===== src/rtl/cache_arb_pkg.sv =====
// Shared types and constants for the I/D cache to main-memory line arbiter.
package cache_arb_pkg;

  localparam int ADDR_W = 32;
  localparam int LINE_W = 256;

  typedef enum logic [1:0] {
    IDLE    = 2'd0,
    SERVE_I = 2'd1,
    SERVE_D = 2'd2
  } arb_state_e;

  localparam logic [1:0] GRANT_NONE = 2'b00;
  localparam logic [1:0] GRANT_I    = 2'b01;
  localparam logic [1:0] GRANT_D    = 2'b10;

endpackage


===== src/rtl/cache_mem_arbiter_starve_ctr.sv =====
// Saturating count of arbitrations the I-cache has lost to the D-cache.
module arb_starve_ctr #(
  parameter int CNT_W = 3,
  parameter int LIMIT = 4
) (
  input  logic             clk,
  input  logic             rst_n,
  input  logic             clr_i,
  input  logic             inc_i,
  output logic             sat_o,
  output logic [CNT_W-1:0] cnt_o
);

  localparam logic [CNT_W-1:0] LIMIT_C = CNT_W'(LIMIT);

  logic [CNT_W-1:0] cnt_q, cnt_d;

  always_comb begin
    cnt_d = cnt_q;
    if (clr_i)
      cnt_d = '0;
    else if (inc_i && (cnt_q < LIMIT_C))
      cnt_d = cnt_q + 1'b1;
  end

  always_ff @(posedge clk or negedge rst_n) begin
    if (!rst_n) cnt_q <= '0;
    else        cnt_q <= cnt_d;
  end

  assign sat_o = (cnt_q >= LIMIT_C);
  assign cnt_o = cnt_q;

endmodule


===== src/rtl/cache_mem_arbiter.sv =====
// Shares one line-wide memory port between I- and D-cache, one transaction at a time.
// state   | meaning
// IDLE    | memory port quiet, arbitrate pending requests
// SERVE_I | I-cache owns the memory port until pmem_resp
// SERVE_D | D-cache owns the memory port until pmem_resp
module cache_mem_arbiter
  import cache_arb_pkg::*;
#(
  parameter int ADDR_W       = cache_arb_pkg::ADDR_W,
  parameter int LINE_W       = cache_arb_pkg::LINE_W,
  parameter int STARVE_LIMIT = 4,
  parameter int CNT_W        = 3
) (
  input  logic              clk,
  input  logic              rst_n,
  input  logic              i_read,
  input  logic              i_write,
  input  logic [ADDR_W-1:0] i_address,
  input  logic [LINE_W-1:0] i_wdata,
  output logic [LINE_W-1:0] i_rdata,
  output logic              i_resp,
  input  logic              d_read,
  input  logic              d_write,
  input  logic [ADDR_W-1:0] d_address,
  input  logic [LINE_W-1:0] d_wdata,
  output logic [LINE_W-1:0] d_rdata,
  output logic              d_resp,
  output logic              pmem_read,
  output logic              pmem_write,
  output logic [ADDR_W-1:0] pmem_address,
  output logic [LINE_W-1:0] pmem_wdata,
  input  logic [LINE_W-1:0] pmem_rdata,
  input  logic              pmem_resp,
  output logic [1:0]        grant
);

  arb_state_e state_q, state_d;
  logic       i_pend, d_pend;
  logic       starve_inc, starve_clr, starve_sat;
  logic [CNT_W-1:0] i_starve;

  assign i_pend = i_read | i_write;
  assign d_pend = d_read | d_write;

  arb_starve_ctr #(
    .CNT_W (CNT_W),
    .LIMIT (STARVE_LIMIT)
  ) u_starve (
    .clk   (clk),
    .rst_n (rst_n),
    .clr_i (starve_clr),
    .inc_i (starve_inc),
    .sat_o (starve_sat),
    .cnt_o (i_starve)
  );

  always_ff @(posedge clk or negedge rst_n) begin
    if (!rst_n) state_q <= IDLE;
    else        state_q <= state_d;
  end

  always_comb begin
    state_d    = state_q;
    starve_inc = 1'b0;
    starve_clr = 1'b0;
    case (state_q)
      IDLE: begin
        // D wins unless I has already lost STARVE_LIMIT decisions
        if (d_pend && !(i_pend && starve_sat)) begin
          state_d    = SERVE_D;
          starve_inc = i_pend;
        end else if (i_pend) begin
          state_d    = SERVE_I;
          starve_clr = 1'b1;
        end
      end
      SERVE_I: if (pmem_resp) state_d = IDLE;
      SERVE_D: if (pmem_resp) state_d = IDLE;
      default: state_d = IDLE;
    endcase
  end

  // Write takes precedence over an illegal simultaneous read.
  always_comb begin
    grant        = GRANT_NONE;
    pmem_read    = 1'b0;
    pmem_write   = 1'b0;
    pmem_address = '0;
    pmem_wdata   = '0;
    i_resp       = 1'b0;
    d_resp       = 1'b0;
    case (state_q)
      SERVE_I: begin
        grant        = GRANT_I;
        pmem_write   = i_write;
        pmem_read    = i_read & ~i_write;
        pmem_address = i_address;
        pmem_wdata   = i_wdata;
        i_resp       = pmem_resp;
      end
      SERVE_D: begin
        grant        = GRANT_D;
        pmem_write   = d_write;
        pmem_read    = d_read & ~d_write;
        pmem_address = d_address;
        pmem_wdata   = d_wdata;
        d_resp       = pmem_resp;
      end
      default: ;
    endcase
  end

  assign i_rdata = pmem_rdata;
  assign d_rdata = pmem_rdata;

endmodule


===== config.mk =====
export PLATFORM = asap7
export DESIGN_NAME = cache_mem_arbiter
export DESIGN_NICKNAME = d
export VERILOG_FILES = /design/src/rtl/cache_arb_pkg.sv /design/src/rtl/cache_mem_arbiter_starve_ctr.sv /design/src/rtl/cache_mem_arbiter.sv
export SDC_FILE = /design/constraint.sdc
export NUM_CORES = 1
export LEC_CHECK = 0
export BUFFER_PORTS_ARGS = -buffer_cell BUFx2_ASAP7_75t_R
export CORE_AREA = 1 1 55.4 55.6
export CORNER = BC
export CTS_CLUSTER_DIAMETER = 25
export DETAILED_ROUTE_END_ITERATION = 7
export DIE_AREA = 0 0 56.4 56.6
export SYNTH_ARGS = -nofsm -noshare
export SYNTH_HDL_FRONTEND = slang
export SYNTH_HIERARCHICAL = 1
export SYNTH_MINIMUM_KEEP_SIZE = 0
export SYNTH_SLANG_ARGS = --single-unit

===== constraint.sdc =====
# times in ps, capacitances in fF
create_clock -name clk -period 245 [get_ports clk]
set_clock_uncertainty 20 [all_clocks]
set_input_delay 36.75 -clock clk [delete_from_list [all_inputs] [get_ports clk]]
set_output_delay 36.75 -clock clk [all_outputs]
set_load 10 [all_outputs]

===== asap7_excerpts/config.mk =====
# From asap7/config.mk (excerpt)
# A value set with ?= is a default, which the design's own settings replace.
export DONT_USE_CELLS          = *x1p*_ASAP7* *xp*_ASAP7*
export DONT_USE_CELLS          += SDF* ICG*
export IO_PLACER_H             ?= M4
export IO_PLACER_V             ?= M5
export MIN_ROUTING_LAYER       ?= M2
export MIN_CLK_ROUTING_LAYER   ?= M4
export MAX_ROUTING_LAYER       ?= M7

===== asap7_excerpts/tech.lef =====
# From asap7/lef/asap7_tech_1x_201209.lef (excerpt)
LAYER M2
  TYPE ROUTING ;
  DIRECTION HORIZONTAL ;
  WIDTH 0.018 ;
  PITCH 0.045 0.036 ;
END M2
LAYER M3
  TYPE ROUTING ;
  DIRECTION VERTICAL ;
  PITCH 0.036 ;
  WIDTH 0.018 ;
END M3
LAYER M4
  TYPE ROUTING ;
  DIRECTION HORIZONTAL ;
  PITCH 0.048 ;
  WIDTH 0.024 ;
END M4
LAYER M5
  TYPE ROUTING ;
  DIRECTION VERTICAL ;
  PITCH 0.048 ;
  WIDTH 0.024 ;
END M5
LAYER M6
  TYPE ROUTING ;
  DIRECTION HORIZONTAL ;
  PITCH 0.064 ;
  WIDTH 0.032 ;
END M6
LAYER M7
  TYPE ROUTING ;
  DIRECTION VERTICAL ;
  PITCH 0.064 ;
  WIDTH 0.032 ;
  TYPE ROUTING ;
  DIRECTION VERTICAL ;
END M7
# From asap7/lef/asap7sc7p5t_28_R_1x_220121a.lef (excerpt)
SITE asap7sc7p5t
  CLASS CORE ;
  SIZE 0.054 BY 0.270 ;
END asap7sc7p5t

===== asap7_excerpts/setRC.tcl =====
# From asap7/setRC.tcl (excerpt)
# kohm/um and fF/um, for estimates until the routed wires are extracted.
set_layer_rc -layer M2 -resistance 4.62311E-02 -capacitance 1.84542E-01
set_layer_rc -layer M3 -resistance 3.63251E-02 -capacitance 1.53955E-01
set_layer_rc -layer M4 -resistance 2.03083E-02 -capacitance 1.89434E-01
set_layer_rc -layer M5 -resistance 1.93005E-02 -capacitance 1.71593E-01
set_layer_rc -layer M6 -resistance 1.18619E-02 -capacitance 1.76146E-01
set_layer_rc -layer M7 -resistance 1.25311E-02 -capacitance 1.47030E-01
set_wire_rc -signal -resistance 3.23151E-02 -capacitance 1.73323E-01
set_wire_rc -clock -resistance 5.13971E-02 -capacitance 1.44549E-01

===== asap7_excerpts/cells.lib =====
/* An excerpt, not the whole library; the values are those that the flow read. Cells: for some kinds
   of gate, the type with the most instances after synthesis of the first run. It also covers part
   of the worst setup path after synthesis of the first run. Some of that path's arcs have their
   delay table, in full. Units and nominal conditions, the same in each file, are given once. Other
   cells, attributes and tables are omitted. */
/* asap7/lib/NLDM/asap7sc7p5t_AO_RVT_FF_nldm_211120.lib.gz */
library (asap7sc7p5t_AO_RVT_FF_nldm_211120) {
  delay_model : table_lookup;
  capacitive_load_unit (1,ff);
  leakage_power_unit : "1pW";
  time_unit : "1ps";
  voltage_unit : "1V";
  nom_temperature : 0;
  nom_voltage : 0.77;
  operating_conditions (PVT_0P77V_0C) {
    process : 1;
    temperature : 0;
    voltage : 0.77;
  }
  cell (AO22x2_ASAP7_75t_R) {
    area : 0.1458;
    leakage_power () {
      value : 123.291;
    }
    pin (Y) {
      direction : output;
      function : "(A1 * A2) + (B1 * B2)";
      max_capacitance : 92.16;
    }
    pin (A1) {
      direction : input;
      capacitance : 0.572704;
      rise_capacitance : 0.572704;
      fall_capacitance : 0.572347;
    }
    pin (A2) {
      direction : input;
      capacitance : 0.622443;
      rise_capacitance : 0.615006;
      fall_capacitance : 0.622443;
    }
    pin (B1) {
      direction : input;
      capacitance : 0.609381;
      rise_capacitance : 0.609381;
      fall_capacitance : 0.601837;
    }
    pin (B2) {
      direction : input;
      capacitance : 0.648766;
      rise_capacitance : 0.648766;
      fall_capacitance : 0.64873;
    }
  }
}
/* asap7/lib/NLDM/asap7sc7p5t_INVBUF_RVT_FF_nldm_220122.lib.gz */
library (asap7sc7p5t_INVBUF_RVT_FF_nldm_211120) {
  lu_table_template (delay_template_7x7_x1) {
    variable_1 : input_net_transition;
    variable_2 : total_output_net_capacitance;
  }
  cell (BUFx12f_ASAP7_75t_R) {
    area : 0.26244;
    pin (Y) {
      direction : output;
      function : "A";
      max_capacitance : 368.64;
      timing () {
        related_pin : "A";
        timing_sense : positive_unate;
        timing_type : combinational;
        cell_rise (delay_template_7x7_x1) {
          index_1 ("5, 10, 20, 40, 80, 160, 320");
          index_2 ("5.76, 11.52, 23.04, 46.08, 92.16, 184.32, 368.64");
          values ( \
            "11.7695, 13.6289, 16.8438, 22.693, 33.9706, 56.3319, 100.961", \
            "13.2901, 15.1454, 18.3575, 24.2125, 35.4957, 57.8589, 102.44", \
            "15.7783, 17.655, 20.8807, 26.7487, 38.0435, 60.4112, 105.031", \
            "19.1883, 21.0962, 24.3763, 30.2871, 41.639, 64.019, 108.627", \
            "23.5832, 25.5927, 28.9187, 34.8112, 46.1412, 68.6625, 113.301", \
            "29.0419, 31.2327, 34.75, 40.7354, 52.1633, 74.497, 118.995", \
            "35.1259, 37.5945, 41.4923, 47.8605, 59.261, 81.5759, 126.105" \
          );
        }
      }
    }
    pin (A) {
      direction : input;
      capacitance : 2.60175;
      rise_capacitance : 2.60175;
      fall_capacitance : 2.59691;
    }
  }
  cell (BUFx2_ASAP7_75t_R) {
    area : 0.0729;
    leakage_power () {
      value : 86.9786;
    }
    pin (Y) {
      direction : output;
      function : "A";
      max_capacitance : 92.16;
    }
    pin (A) {
      direction : input;
      capacitance : 0.577042;
      rise_capacitance : 0.577042;
      fall_capacitance : 0.576706;
    }
  }
  cell (INVx1_ASAP7_75t_R) {
    area : 0.04374;
    leakage_power () {
      value : 32.6162;
    }
    pin (Y) {
      direction : output;
      function : "!A";
      max_capacitance : 46.08;
    }
    pin (A) {
      direction : input;
      capacitance : 0.683716;
      rise_capacitance : 0.683678;
      fall_capacitance : 0.683716;
    }
  }
}
/* asap7/lib/NLDM/asap7sc7p5t_SIMPLE_RVT_FF_nldm_211120.lib.gz */
library (asap7sc7p5t_SIMPLE_RVT_FF_nldm_250407) {
  lu_table_template (delay_template_7x7) {
    variable_1 : input_net_transition;
    variable_2 : total_output_net_capacitance;
  }
  cell (AND2x4_ASAP7_75t_R) {
    area : 0.1458;
    pin (Y) {
      direction : output;
      function : "(A * B)";
      max_capacitance : 184.32;
      timing () {
        related_pin : "A";
        timing_sense : positive_unate;
        timing_type : combinational;
        cell_rise (delay_template_7x7) {
          index_1 ("5, 10, 20, 40, 80, 160, 320");
          index_2 ("2.88, 5.76, 11.52, 23.04, 46.08, 92.16, 184.32");
          values ( \
            "14.1591, 16.6576, 20.9702, 28.8884, 44.2646, 74.8238, 135.855", \
            "15.1338, 17.6328, 21.9474, 29.8748, 45.2522, 75.8174, 136.846", \
            "16.8354, 19.3491, 23.6948, 31.6259, 47.0055, 77.5706, 138.591", \
            "19.2631, 21.8257, 26.2379, 34.2473, 49.6735, 80.2376, 141.254", \
            "22.5092, 25.1424, 29.6168, 37.6645, 53.1453, 83.7773, 144.788", \
            "26.2042, 29.0096, 33.6181, 41.7608, 57.2003, 87.833, 148.959", \
            "29.3374, 32.5218, 37.4749, 45.8641, 61.4765, 92.1453, 153.268" \
          );
        }
      }
    }
    pin (A) {
      direction : input;
      capacitance : 1.12829;
      rise_capacitance : 1.12829;
      fall_capacitance : 1.10568;
    }
    pin (B) {
      direction : input;
      capacitance : 1.0873;
      rise_capacitance : 1.08537;
      fall_capacitance : 1.0873;
    }
  }
}
/* asap7/lib/NLDM/asap7sc7p5t_SEQ_RVT_FF_nldm_220123.lib */
library (asap7sc7p5t_SEQ_RVT_FF_nldm_220123) {
  lu_table_template (delay_template_7x7) {
    variable_1 : input_net_transition;
    variable_2 : total_output_net_capacitance;
  }
  cell (DFFASRHQNx1_ASAP7_75t_R) {
    area : 0.37908;
    leakage_power () {
      value : 190.671;
    }
    pin (QN) {
      direction : output;
      function : "IQN";
      max_capacitance : 46.08;
      timing () {
        related_pin : "CLK";
        timing_sense : non_unate;
        timing_type : rising_edge;
        cell_fall (delay_template_7x7) {
          index_1 ("5, 10, 20, 40, 80, 160, 320");
          index_2 ("0.72, 1.44, 2.88, 5.76, 11.52, 23.04, 46.08");
          values ( \
            "36.5224, 40.4407, 46.7566, 56.3899, 71.9257, 99.6584, 153.253", \
            "38.0546, 41.9779, 48.2945, 57.9249, 73.4601, 101.169, 154.744", \
            "40.8568, 44.7739, 51.0991, 60.73, 76.2625, 103.966, 157.508", \
            "45.0069, 48.9207, 55.2367, 64.8754, 80.4174, 108.155, 161.747", \
            "50.5199, 54.4289, 60.7485, 70.3828, 85.9414, 113.695, 167.257", \
            "57.7569, 61.6462, 67.9493, 77.5765, 93.1119, 120.851, 174.49", \
            "66.8251, 70.6945, 76.9778, 86.5942, 102.135, 129.85, 183.41" \
          );
        }
      }
    }
    pin (CLK) {
      direction : input;
      capacitance : 0.503152;
      rise_capacitance : 0.503152;
      fall_capacitance : 0.502958;
    }
    pin (D) {
      direction : input;
      capacitance : 0.623429;
      rise_capacitance : 0.623429;
      fall_capacitance : 0.620511;
    }
    pin (RESETN) {
      direction : input;
      capacitance : 0.802909;
      rise_capacitance : 0.802909;
      fall_capacitance : 0.800303;
    }
    pin (SETN) {
      direction : input;
      capacitance : 1.16446;
      rise_capacitance : 1.16211;
      fall_capacitance : 1.16446;
    }
    ff (IQN,IQNN) {
      clear : "!SETN";
      clocked_on : "CLK";
      next_state : "!D";
      preset : "!RESETN";
    }
  }
}

Word-level counts from Yosys, hierarchy flattened. Cells that the tools add are included.

Register bits: 5. Bits in writable memories: 0. Output and inout bits: 806. Bits in latches: 0. Input port bits: 839. Logic and storage cells: 41. Memories kept: 0. ROM bits: 0.

Mux-type cells: 18. Shifts and indexed selects: 0. Reduce and logical (&&, ||, !) cells: 8. Order comparisons: 2. Bitwise operators: 6. Divide/modulo/power cells: 0. Multipliers: 0. Equality and inequality tests: 4. Add/sub/neg operators: 1.

Operators with widths (number): one-hot mux 256 bit (2 select lines) (1); one-hot mux 32 bit (2 select lines) (1); one-hot mux 2 bit (2 select lines) (2); two-way mux 1 bit (7); two-way mux 2 bit (3); two-way mux 3 bit (2); one-hot mux 1 bit (2 select lines) (2); adder 3 x 1 -> 3 bit (second input constant) (1); >= comparator 3 bit (second input constant) (1); logical AND 1 bit (3); < comparator 3 bit (second input constant) (1); != test 3 bit (second input constant) (1); bitwise AND 1 bit (2); == test 2 x 1 -> 1 bit (second input constant) (1); == test 2 bit (second input constant) (1); zero test 2 bit (1); != test 2 x 1 -> 1 bit (second input constant) (1); NOT 1 bit (2); bitwise OR 1 bit (2); AND reduction 2 bit (1); nonzero test 2 bit (1); OR reduction 2 bit (1); zero test 1 bit (1).

Depth between registers and ports, before layout. Gate-level depths: netlist of the first run.

Depth after elaboration: 9. Depth in mapped cells: 6. Mapped depth without buffers: 6.

Modules after synthesis. The synthesis of the first run kept the hierarchy.

Modules (own cells, without submodules): cache_mem_arbiter (sequential area each 0.758 um^2, cells an instance 887, area an instance 92.131 um^2, times used 1); arb_starve_ctr (sequential area each 1.137 um^2, cells an instance 17, area an instance 2.406 um^2, times used 1).

Worst setup path after synthesis of the first run. No wires, ideal clock.

Kind: register to output. Start point: register state_q[1]. End point: output pmem_address[20]. Path buffers: 2. Slack: 40.4 ps. Stages on the path, launching flop included: 6. Data arrival time: 147.8 ps. Required time: 188.2 ps. Path through: DFFASRHQNx1 INVx3 AND2x4 BUFx12f BUFx12f AO22x2.

Cells in the longest elaborated chain, start to end: 2. Elaborated cells on any way between the ends: 3. Classes of those cells: eq/ne: 2; mux: 1.

Ends and longest elaborated chain: start, declared (line cache_mem_arbiter.sv:37) `arb_state_e state_q, state_d;`; start signal, assigned (line cache_mem_arbiter.sv:59) `else state_q <= state_d;`; == test 2 bit / == test 2 x 1 -> 1 bit (equally long branches) (line cache_mem_arbiter.sv:92) `case (state_q)`; one-hot mux 32 bit (2 select lines) * (line cache_mem_arbiter.sv:92); end, declared (line cache_mem_arbiter.sv:30) `output logic [ADDR_W-1:0] pmem_address,`.

Every way passes the cells marked *; elsewhere a longest branch is shown, timed or not.

Worst setup path in the final report of the first run.
Start point: register state_q[0]. End point: output pmem_wdata[75].

Cells in the longest elaborated chain, start to end: 2. Elaborated cells on any way between the ends: 3. Classes of those cells: eq/ne: 2; mux: 1.

Ends and longest elaborated chain: == test 2 bit / == test 2 x 1 -> 1 bit (equally long branches) (line cache_mem_arbiter.sv:92); one-hot mux 256 bit (2 select lines) * (line cache_mem_arbiter.sv:92); end, declared (line cache_mem_arbiter.sv:31) `output logic [LINE_W-1:0] pmem_wdata,`.

Marked as above.

Cells and area after synthesis of the first run, for the excerpt's cell types.
Instances and area: BUFx2 (number 513, total area 37.398 um^2); AO22x2 (number 289, total area 42.136 um^2); BUFx12f (number 7, total area 1.837 um^2); INVx1 (number 6, total area 0.262 um^2); DFFASRHQNx1 (number 5, total area 1.895 um^2); AND2x4 (number 2, total area 0.292 um^2); other types (19) (number 82, total area 10.716 um^2); total (number 904, total area 94.537 um^2).

Slew, load and delay along the worst setup path after synthesis of the first run. No wires, ideal clock.

Kind: register to output. Launch clock arrival: 0.0 ps.

Arc by arc: DFFASRHQNx1 (arc CLK -> QN, edges rise -> fall, slew at the input 0.0 ps, fanout 5, load capacitance 4.58 fF, arc delay 50.9 ps); INVx3 (arc A -> Y, edges fall -> rise, slew at the input 34.9 ps, fanout 3, load capacitance 2.33 fF, arc delay 10.8 ps); AND2x4 (arc A -> Y, edges rise -> rise, slew at the input 12.8 ps, fanout 3, load capacitance 7.81 fF, arc delay 19.7 ps); BUFx12f (arc A -> Y, edges rise -> rise, slew at the input 16.1 ps, fanout 10, load capacitance 14.60 fF, arc delay 17.5 ps); BUFx12f (arc A -> Y, edges rise -> rise, slew at the input 12.4 ps, fanout 10, load capacitance 15.54 fF, arc delay 16.9 ps); AO22x2 (arc A2 -> Y, edges rise -> rise, slew at the input 12.8 ps, fanout 1, load capacitance 10.00 fF, arc delay 32.1 ps).

Data arrival time: 147.8 ps. Required time: 188.2 ps. Slack: 40.4 ps.

==> out/results.ini, run 1 <==
[clock_tree]
clkSinkCount=5
cts_tree=done
h-tree-depth=1
clk_pin_slew_ps=5
cts-root-buf=BUFx16f
cts_max_path_buffers=2
numCtsBuffers=3
clock_latency_ps=26

[floorplanning]
die-area_um2=3192
initial_core_util_pct=3.204
std_cell_rows=201
core_area_um2=2948
dieHeight_um=56.60
ioPinCount=1645
die_x_um=56.40

[power_and_ir_drop]
combPwrFrac_pct=97.6
irDropWorstVdd_uv=25180
power_frac_seq_pct=0.8
p_leak_uw=0.1053
power_uw=8704
clockPowerShare_pct=1.6
switching_share_pct=56.80
p_switching_uw=4944
p_int_uw=3760
power_density_nw_per_um2=52920

[routing]
wire_per_inst_um=11.53
firstDrtPassIters=4
wl_um=22280
drc_errors=0
viasPerCell=6.781
drt_iter0_markers=137
ant_nets=0
num_vias=13107

[timing]
period_minus_slack_ps=297.9
setup-tns-final_ps=-10811
clock.fmax_mhz=3357
maxSlewHeadroom_pct=79.81
rsz0062_at_grt=true
period_share_pct=121.6
tightest_slew_ps=64.62
slew_violations=0
fin_ws_ps=-52.89
finalSetupViolCount=291
hold_viol_final=0

[critical_path]
cp_data_required_time_ps=188
r2r_start=state_q[0]
rr_worst_depth=8
crit_chain=BUFx3 -> INVx2 -> AND2x6 -> BUFx6f -> BUFx12f -> BUFx6f -> BUFx12f -> AO22x2 -> BUFx6f
critPathSlowestCell=DFFASRHQNx1
cpPeakStageDelay_ps=42
reg2reg_to=u_starve/cnt_o[1]
crit_arrival_ps=241
critPathMostFrequentCell=BUFx6f
r2r_slack_ps=17
worstPathMaxFanout=11
startpoint_type=register
critical_path_class=register to output port
critPathCaptureType=output port

[outcome]
status=finished with violations
violations=negative setup slack

[synthesis]
syn-cell-area_um2=94.46
avgSynthCellArea_um2=0.1046
yosysWarnings=33
syn_inst=903

[placement]
dp_slack_ps=-34.48
io_buffer_count=876
dp_hpwl_um=20980
gp_congestion=0.6782

[cells_and_area]
syn_to_final_growth_pct=74.12
nets=2168
final_common_cell=BUFx2
layout_common_cells=BUFx2, AO22x2, BUFx6f, BUFx12f, BUFx3
drive_gt1_share_pct=98.04
n_antenna_cell=0

[hold_path]
min_path_type=input pin to asynchronous set/reset pin

[grt]
track_usage_pct=7.840
grt_pass1_vias=11064
grt_pass1_wl_um=24090
gr-total-overflow=0
grt_max_degree=43

[run]
drv_cap=0

==> worst max-delay path: cells and delay by family, from the launching register on <==
kind	cells	cell delay (ps)
AO/OA/AOI/OAI	1	22
flip-flops	1	42
AND/OR/NAND/NOR	1	18
buffers and inverters	7	103
==> repair_timing <==
item / 4_1_cts / 5_1_grt
setup buffers: 19 / 22
hold endpoints to repair: 5 / 0
pin swaps: 12 / 37
hold buffers: 1 / 0
cloned: 20 / 19
endpoints found under the setup margin: 277 / 291
resized for setup: 408 / 276
==> worst max path at each step <==
stage               cells past startpoint  slack [ps]                to        from
floorplan                               5          40  pmem_address[20]  state_q[1]
global placement                        6         -34    pmem_wdata[90]  state_q[1]
detailed placement                      6         -34   pmem_wdata[104]  state_q[1]
CTS                                     7         -47   pmem_wdata[153]  state_q[1]
global route                            9         -63    pmem_wdata[88]  state_q[0]
finish                                  9         -53    pmem_wdata[75]  state_q[0]
==> final cells by class <==
cell class	count	area [um^2]
Sequential cell	5	1.895
Timing Repair Buffer	993	98.42
Tap cell	605	17.64
Clock buffer	4	1.035
Inverter	10	0.5540
Tie cell	5	0.2187
Fill cell	10355	2784
Multi-Input combinational cell	311	44.72
==> metrics by stage <==
stage                     utilization [%]  cells  hold slack (ps)  area [um^2]
after CTS                           5.180   1896            1.466        152.7
after global placement              4.562   1852            19.14        134.5
final                               5.579   1933           0.3074        164.5
after floorplan                         -    906          -0.1535        94.60
after global routing                5.579   1933            2.029        164.5
after detailed placement            4.562   1852            18.39        134.5
==> layer usage <==
metal / routed length (um) / share of wire, % / track usage, %
M2: 4793 / 22 / 9.233
M3: 6051 / 27 / 9.241
M4: 6945 / 31 / 13.48
M5: 3607 / 16 / 7.332
M6: 667 / 3.0 / 2.161
M7: 218 / 0.98 / 0.6476
==> registers in the layout, indices dropped and copies added, names as in the netlist <==
signal / cells
u_starve/cnt_o: 3
state_q: 2
==> power by group through the flow <==
| stage | combinational (uW) | sequential, uW | clock, uW |
|---|---|---|---|
| 2_1_floorplan | 5830 | 75.4 | 0 |
| 3_3_place_gp | 6520 | 74.9 | 0 |
| 3_5_place_dp | 6510 | 75.1 | 0 |
| 4_1_cts | 7700 | 72.0 | 139 |
| 5_1_grt | 8600 | 73.4 | 141 |
| 6_report | 8490 | 72.5 | 139 |
Note: power is estimated with default switching activity, not from simulation.
==> run 2: changes to the inputs <==
--- a/config.mk
+++ b/config.mk
@@ -11,6 +11,8 @@
 export CTS_CLUSTER_DIAMETER = 25
 export DETAILED_ROUTE_END_ITERATION = 7
 export DIE_AREA = 0 0 56.4 56.6
+export SETUP_SLACK_MARGIN = 10.0
+export SKIP_LAST_GASP = 1
 export SYNTH_ARGS = -nofsm -noshare
 export SYNTH_HDL_FRONTEND = slang
 export SYNTH_HIERARCHICAL = 1
==> run 2 against run 1 <==
Effect of this change: the run still ends with negative setup slack unresolved; non-clock buffer count is 2 higher; clock-buffer cell count is the same; clock power about the same; core utilization is essentially flat; cell count grew 0.10%; power shrank 0.69%; setup slack worse by 2.7 ps; sequential share of layout area is essentially flat; critical path depth decreased by 1; wire length fell by 0.57%; global-route usage barely moved; hold slack lost 0.076 ps; largest cell class unchanged; highest routed layer unchanged.
==> out/results.ini, run 2 (synthesized netlist as in run 1, its figures left out) <==
[power_and_ir_drop]
p_leak_uw=0.1025
power_uw=8644
switching_share_pct=56.99
combPwrFrac_pct=97.6
power_density_nw_per_um2=53000
irDropWorstVdd_uv=25060
p_int_uw=3718
p_switching_uw=4926
clockPowerShare_pct=1.6
power_frac_seq_pct=0.8

[routing]
viasPerCell=6.773
num_vias=13106
drc_errors=0
firstDrtPassIters=5
ant_nets=0
wl_um=22160
wire_per_inst_um=11.45
drt_iter0_markers=181

[run]
drv_cap=0

[timing]
slew_violations=0
fin_ws_ps=-55.56
maxSlewHeadroom_pct=83.98
hold_viol_final=0
period_minus_slack_ps=300.6
finalSetupViolCount=290
whs_ps=0.2316
rsz0062_at_grt=true
clock.fmax_mhz=3327
tightest_slew_ps=51.27
period_share_pct=122.7

[cells_and_area]
multi_input_area_um2=44.72
regArea_um2=1.895
layout_common_cells=BUFx2, AO22x2, BUFx6f, BUFx12f, BUFx4f
final_common_cell=BUFx2
fill_cells=10373
nets=2170
n_antenna_cell=0
largest_reg_flops=3
final_area_um2=163.1
final_util_pct=5.532
drive_gt1_share_pct=98.05
syn_to_final_growth_pct=72.65

[grt]
grt_max_degree=43
grt_pass1_vias=11055
grt_pass1_wl_um=24030
track_usage_pct=7.827
gr-total-overflow=0

[clock_tree]
numCtsBuffers=3
h-tree-depth=1
clk_pin_slew_ps=5
cts_max_path_buffers=2
cts_tree=done
cts-root-buf=BUFx16f
clkSinkCount=5
clock_latency_ps=26

[hold_path]
min_path_type=input pin to asynchronous set/reset pin

[critical_path]
r2r_slack_ps=17
crit_arrival_ps=244
crit_chain=INVx3 -> AND2x6 -> BUFx12f -> BUFx12f -> BUFx6f -> BUFx4 -> AO22x2 -> BUFx6f
critPathSlowestCell=DFFASRHQNx1
critical_path_class=register to output port
rr_worst_depth=7
cpPeakStageDelay_ps=50
worstPathMaxFanout=11
reg2reg_to=u_starve/cnt_o[1]
cp_data_required_time_ps=188
critPathCaptureType=output port
r2r_start=state_q[1]
startpoint_type=register

[outcome]
status=finished with violations
violations=negative setup slack

[floorplanning]
initial_core_util_pct=3.204
die_x_um=56.40
die-area_um2=3192
ioPinCount=1645
core_area_um2=2948
dieHeight_um=56.60
std_cell_rows=201

[placement]
dp_slack_ps=-34.48
gp_congestion=0.6782
postPlaceCellArea_um2=134.5
dp_hpwl_um=20980
io_buffer_count=876

[run 2: changes by cell type in the layout (fill, tap and decap cells not counted)]
cell and change:
BUFx4f +27, BUFx2 +15, BUFx3 +3, BUFx6f -49, BUFx12f +4, BUFx4 +2
[run 2: stage by stage]
step / setup TNS, ps / std cells
floorplan: 0 / 906
global placement: -4289 / 1852
detailed placement: -4288 / 1852
CTS: -9094 / 1896
global route: -13539 / 1935
finish: -11014 / 1935
[run 2: worst max-delay path by stage]
stage / startpoint / slack [ps] / to / cells past startpoint
3_3_place_gp: state_q[1] / -34 / pmem_wdata[90] / 6
2_1_floorplan: state_q[1] / 40 / pmem_address[20] / 5
4_1_cts: state_q[1] / -47 / pmem_wdata[153] / 7
3_5_place_dp: state_q[1] / -34 / pmem_wdata[104] / 6
6_report: state_q[1] / -56 / pmem_wdata[123] / 8
5_1_grt: state_q[1] / -65 / pmem_wdata[123] / 8
[run 2: critical path, delay by kind of cell, from the launching register on]
family	cells	cell delay, ps
buf+inv	6	102
simple gates	1	21
compound gates	1	22
flops	1	50
[run 2: power groups by stage]
stage | clock (uW) | combinational (uW) | sequential, uW
after floorplan | 0 | 5830 | 75.4
after global placement | 0 | 6520 | 74.9
after detailed placement | 0 | 6510 | 75.1
after CTS | 139 | 7490 | 72.0
after global routing | 141 | 8550 | 73.6
final | 139 | 8430 | 72.5
[run 2: cell type report]
class                           instances  share of cell area, %
Timing Repair Buffer                  995                  59.49
Multi-Input combinational cell        311                  27.42
Tap cell                              605                  10.82
Sequential cell                         5                  1.162
Clock buffer                            4                 0.6347
Inverter                               10                 0.3397
Tie cell                                5                 0.1341
[run 2: what timing repair did]
action                                  CTS  global route
endpoints found under the setup margin  282           291
hold buffers                              1             0
gates cloned                             20            14
resized for setup                       285           326
setup buffers                            19            29
endpoints found under the hold margin     5             0
pin swaps                                12            11
[run 2: per-layer routing]
layer | up-vias | global-route usage [%] | wire, um
M1 | 3570 | - | -
M2 | 5777 | 9.151 | 4709
M3 | 1885 | 9.130 | 5920
M4 | 1410 | 13.52 | 6948
M5 | 370 | 7.353 | 3667
M6 | 94 | 2.169 | 646
M7 | - | 0.7799 | 264
==> run 3: changes to the inputs <==
--- a/config.mk
+++ b/config.mk
@@ -8,9 +8,11 @@
 export BUFFER_PORTS_ARGS = -buffer_cell BUFx2_ASAP7_75t_R
 export CORE_AREA = 1 1 55.4 55.6
 export CORNER = BC
+export CTS_BUF_LIST = BUFx4_ASAP7_75t_R
 export CTS_CLUSTER_DIAMETER = 25
 export DETAILED_ROUTE_END_ITERATION = 7
 export DIE_AREA = 0 0 56.4 56.6
+export GPL_TIMING_DRIVEN = 0
 export SETUP_SLACK_MARGIN = 10.0
 export SKIP_LAST_GASP = 1
 export SYNTH_ARGS = -nofsm -noshare
==> run 3 against run 2 <==
Effect of this change: design area increased by 58%; flip-flop and latch count unchanged; setup slack got worse by 7.5 ps; combinational power increased by 30%; core utilization increased by 3.2 points; wire length increased by 4.1%; non-clock buffer count increased by 1071; hold slack improved by 2.3 ps; cell count increased by 55%; largest power group unchanged; critical path type unchanged; maximum frequency decreased by 2.4%; critical endpoint is now pmem_wdata[55]; clock-buffer cell count unchanged; the run still ends with negative setup slack unresolved.
==> out/results.ini, run 3 (synthesized netlist as in run 1, its figures left out) <==
[outcome]
status=finished with violations
violations=negative setup slack

[floorplanning]
std_cell_rows=201
initial_core_util_pct=3.204
dieHeight_um=56.60
die_x_um=56.40
die-area_um2=3192
core_area_um2=2948
ioPinCount=1645

[power_and_ir_drop]
switching_share_pct=55.11
irDropWorstVdd_uv=17200
p_switching_uw=6154
power_density_nw_per_um2=43290
power_frac_seq_pct=0.6
p_int_uw=5013
combPwrFrac_pct=98.9
p_leak_uw=0.1723
clockPowerShare_pct=0.5
power_uw=11170

[critical_path]
crit_cells=9
r2r_start=state_q[0]
crit_chain=BUFx3 -> INVx3 -> AND2x4 -> BUFx6f -> BUFx12f -> BUFx12f -> BUFx12f -> AO22x2 -> BUFx6f
rr_worst_depth=7
cp_data_required_time_ps=188
endpoint=pmem_wdata[55]
r2r_slack_ps=26
startpoint_type=register
critical_path_class=register to output port
critPathCaptureType=output port
critPathSlowestCell=DFFASRHQNx1
cpPeakStageDelay_ps=43
crit_buf_inv=7
worstPathMaxFanout=8
reg2reg_to=u_starve/cnt_o[1]
path_delay_family=buffers and inverters
critPathMostFrequentCell=BUFx12f
crit_arrival_ps=251
setup.worst_path.start=state_q[1]

[clock_tree]
numCtsBuffers=3
clk_pin_slew_ps=8
cts-root-buf=BUFx4
h-tree-depth=1
cts_tree=done
clock_latency_ps=34
cts_max_path_buffers=2
clkSinkCount=5

[cells_and_area]
fill_cells=10933
layout_common_cells=BUFx2, BUFx6f, AO22x2, BUFx12f, BUFx3
drive_gt1_share_pct=98.92
regArea_um2=1.895
final_common_cell=BUFx2
final_area_um2=258.0
n_antenna_cell=0
largest_reg_flops=3
nets=3240
multi_input_area_um2=44.51
syn_to_final_growth_pct=173.1

[timing]
clock.fmax_mhz=3246
period_minus_slack_ps=308.0
slew_violations=0
rsz0062_at_grt=true
maxSlewHeadroom_pct=81.78
period_share_pct=125.7
finalSetupViolCount=291
fin_ws_ps=-63.05
hold_viol_final=0
tightest_slew_ps=58.29

[routing]
viasPerCell=6.141
wire_per_inst_um=7.679
num_vias=18454
drt_iter0_markers=153
wl_m2_um=5863
firstDrtPassIters=4
wl_m4_um=6794
ant_nets=0
wl_um=23080
drc_errors=0
routed-wl-m3_um=7647

[grt]
grt_max_degree=17
grt_pass1_vias=15507
gr-total-overflow=0
grt_pass1_wl_um=25400
track_usage_pct=8.071

[placement]
io_buffer_count=1388
gp_congestion=0.7196
postPlaceCellArea_um2=213.4
dp_hpwl_um=21650

[run]
drv_cap=0

[hold_path]
min_path_type=input pin to asynchronous set/reset pin

[run 3: cell count changes in the layout (fill, tap and decap cells not counted), sizes merged]
cell,change
AND2,-1
BUF,+1071
[run 3: final cells by class]
cell class	instances	area share, %
Multi-Input combinational cell	310	17.25
Tap cell	605	6.838
Sequential cell	5	0.7347
Timing Repair Buffer	1502	55.59
Clock buffer	4	0.1582
Tie cell	5	0.08477
Buffer	564	19.13
Inverter	10	0.2148
[run 3: metal layers]
layer | track usage (%) | share of wire (%)
M7 | 0 | 0.074
M3 | 11.72 | 33
M4 | 12.95 | 29
M5 | 4.835 | 11
M2 | 11.47 | 25
M6 | 0.5763 | 1.1
[run 3: tightest hold or removal path: cells and delay by family]
family	cells	cell delay, ps
buffers and inverters	3	40
[run 3: timing repair]
item,4_1_cts,5_1_grt
hold buffers,2,0
setup buffers,30,49
setup endpoints to repair,291,292
resized for setup,815,309
pin swaps,19,75
hold endpoints to repair,5,0
cloned,26,16
[run 3: how the worst min path moves through the flow]
stage / depth (start not counted) / start / to
floorplan: 0 / rst_n / state_q[0]
global placement: 1 / rst_n / u_starve/cnt_o[2]
detailed placement: 1 / rst_n / u_starve/cnt_o[2]
CTS: 3 / rst_n / u_starve/cnt_o[2]
global route: 3 / rst_n / u_starve/cnt_o[2]
finish: 3 / rst_n / u_starve/cnt_o[2]
[run 3: power by group through the flow]
stage	registers, uW	logic, uW	clock network [uW]
5_1_grt	71.7	11200	53.7
2_1_floorplan	75.4	5830	0
3_3_place_gp	77.3	8060	0
3_5_place_dp	78.1	8050	0
4_1_cts	70.5	10200	51.9
6_report	70.5	11000	51.7
[run 3: metrics by stage]
| stage | util, % | cells | setup TNS (ps) | hold slack [ps] | setup WS (ps) |
|---|---|---|---|---|---|
| finish | 8.750 | 3005 | -13593 | 2.578 | -63.05 |
| global route | 8.750 | 3005 | -16919 | 2.800 | -74.28 |
| CTS | 8.287 | 2961 | -13386 | 2.957 | -60.93 |
| detailed placement | 7.239 | 2899 | -3102 | 19.26 | -46.83 |
| global placement | 7.239 | 2899 | -2935 | 19.17 | -47.27 |
| floorplan | - | 906 | 0 | -0.1535 | 40.43 |
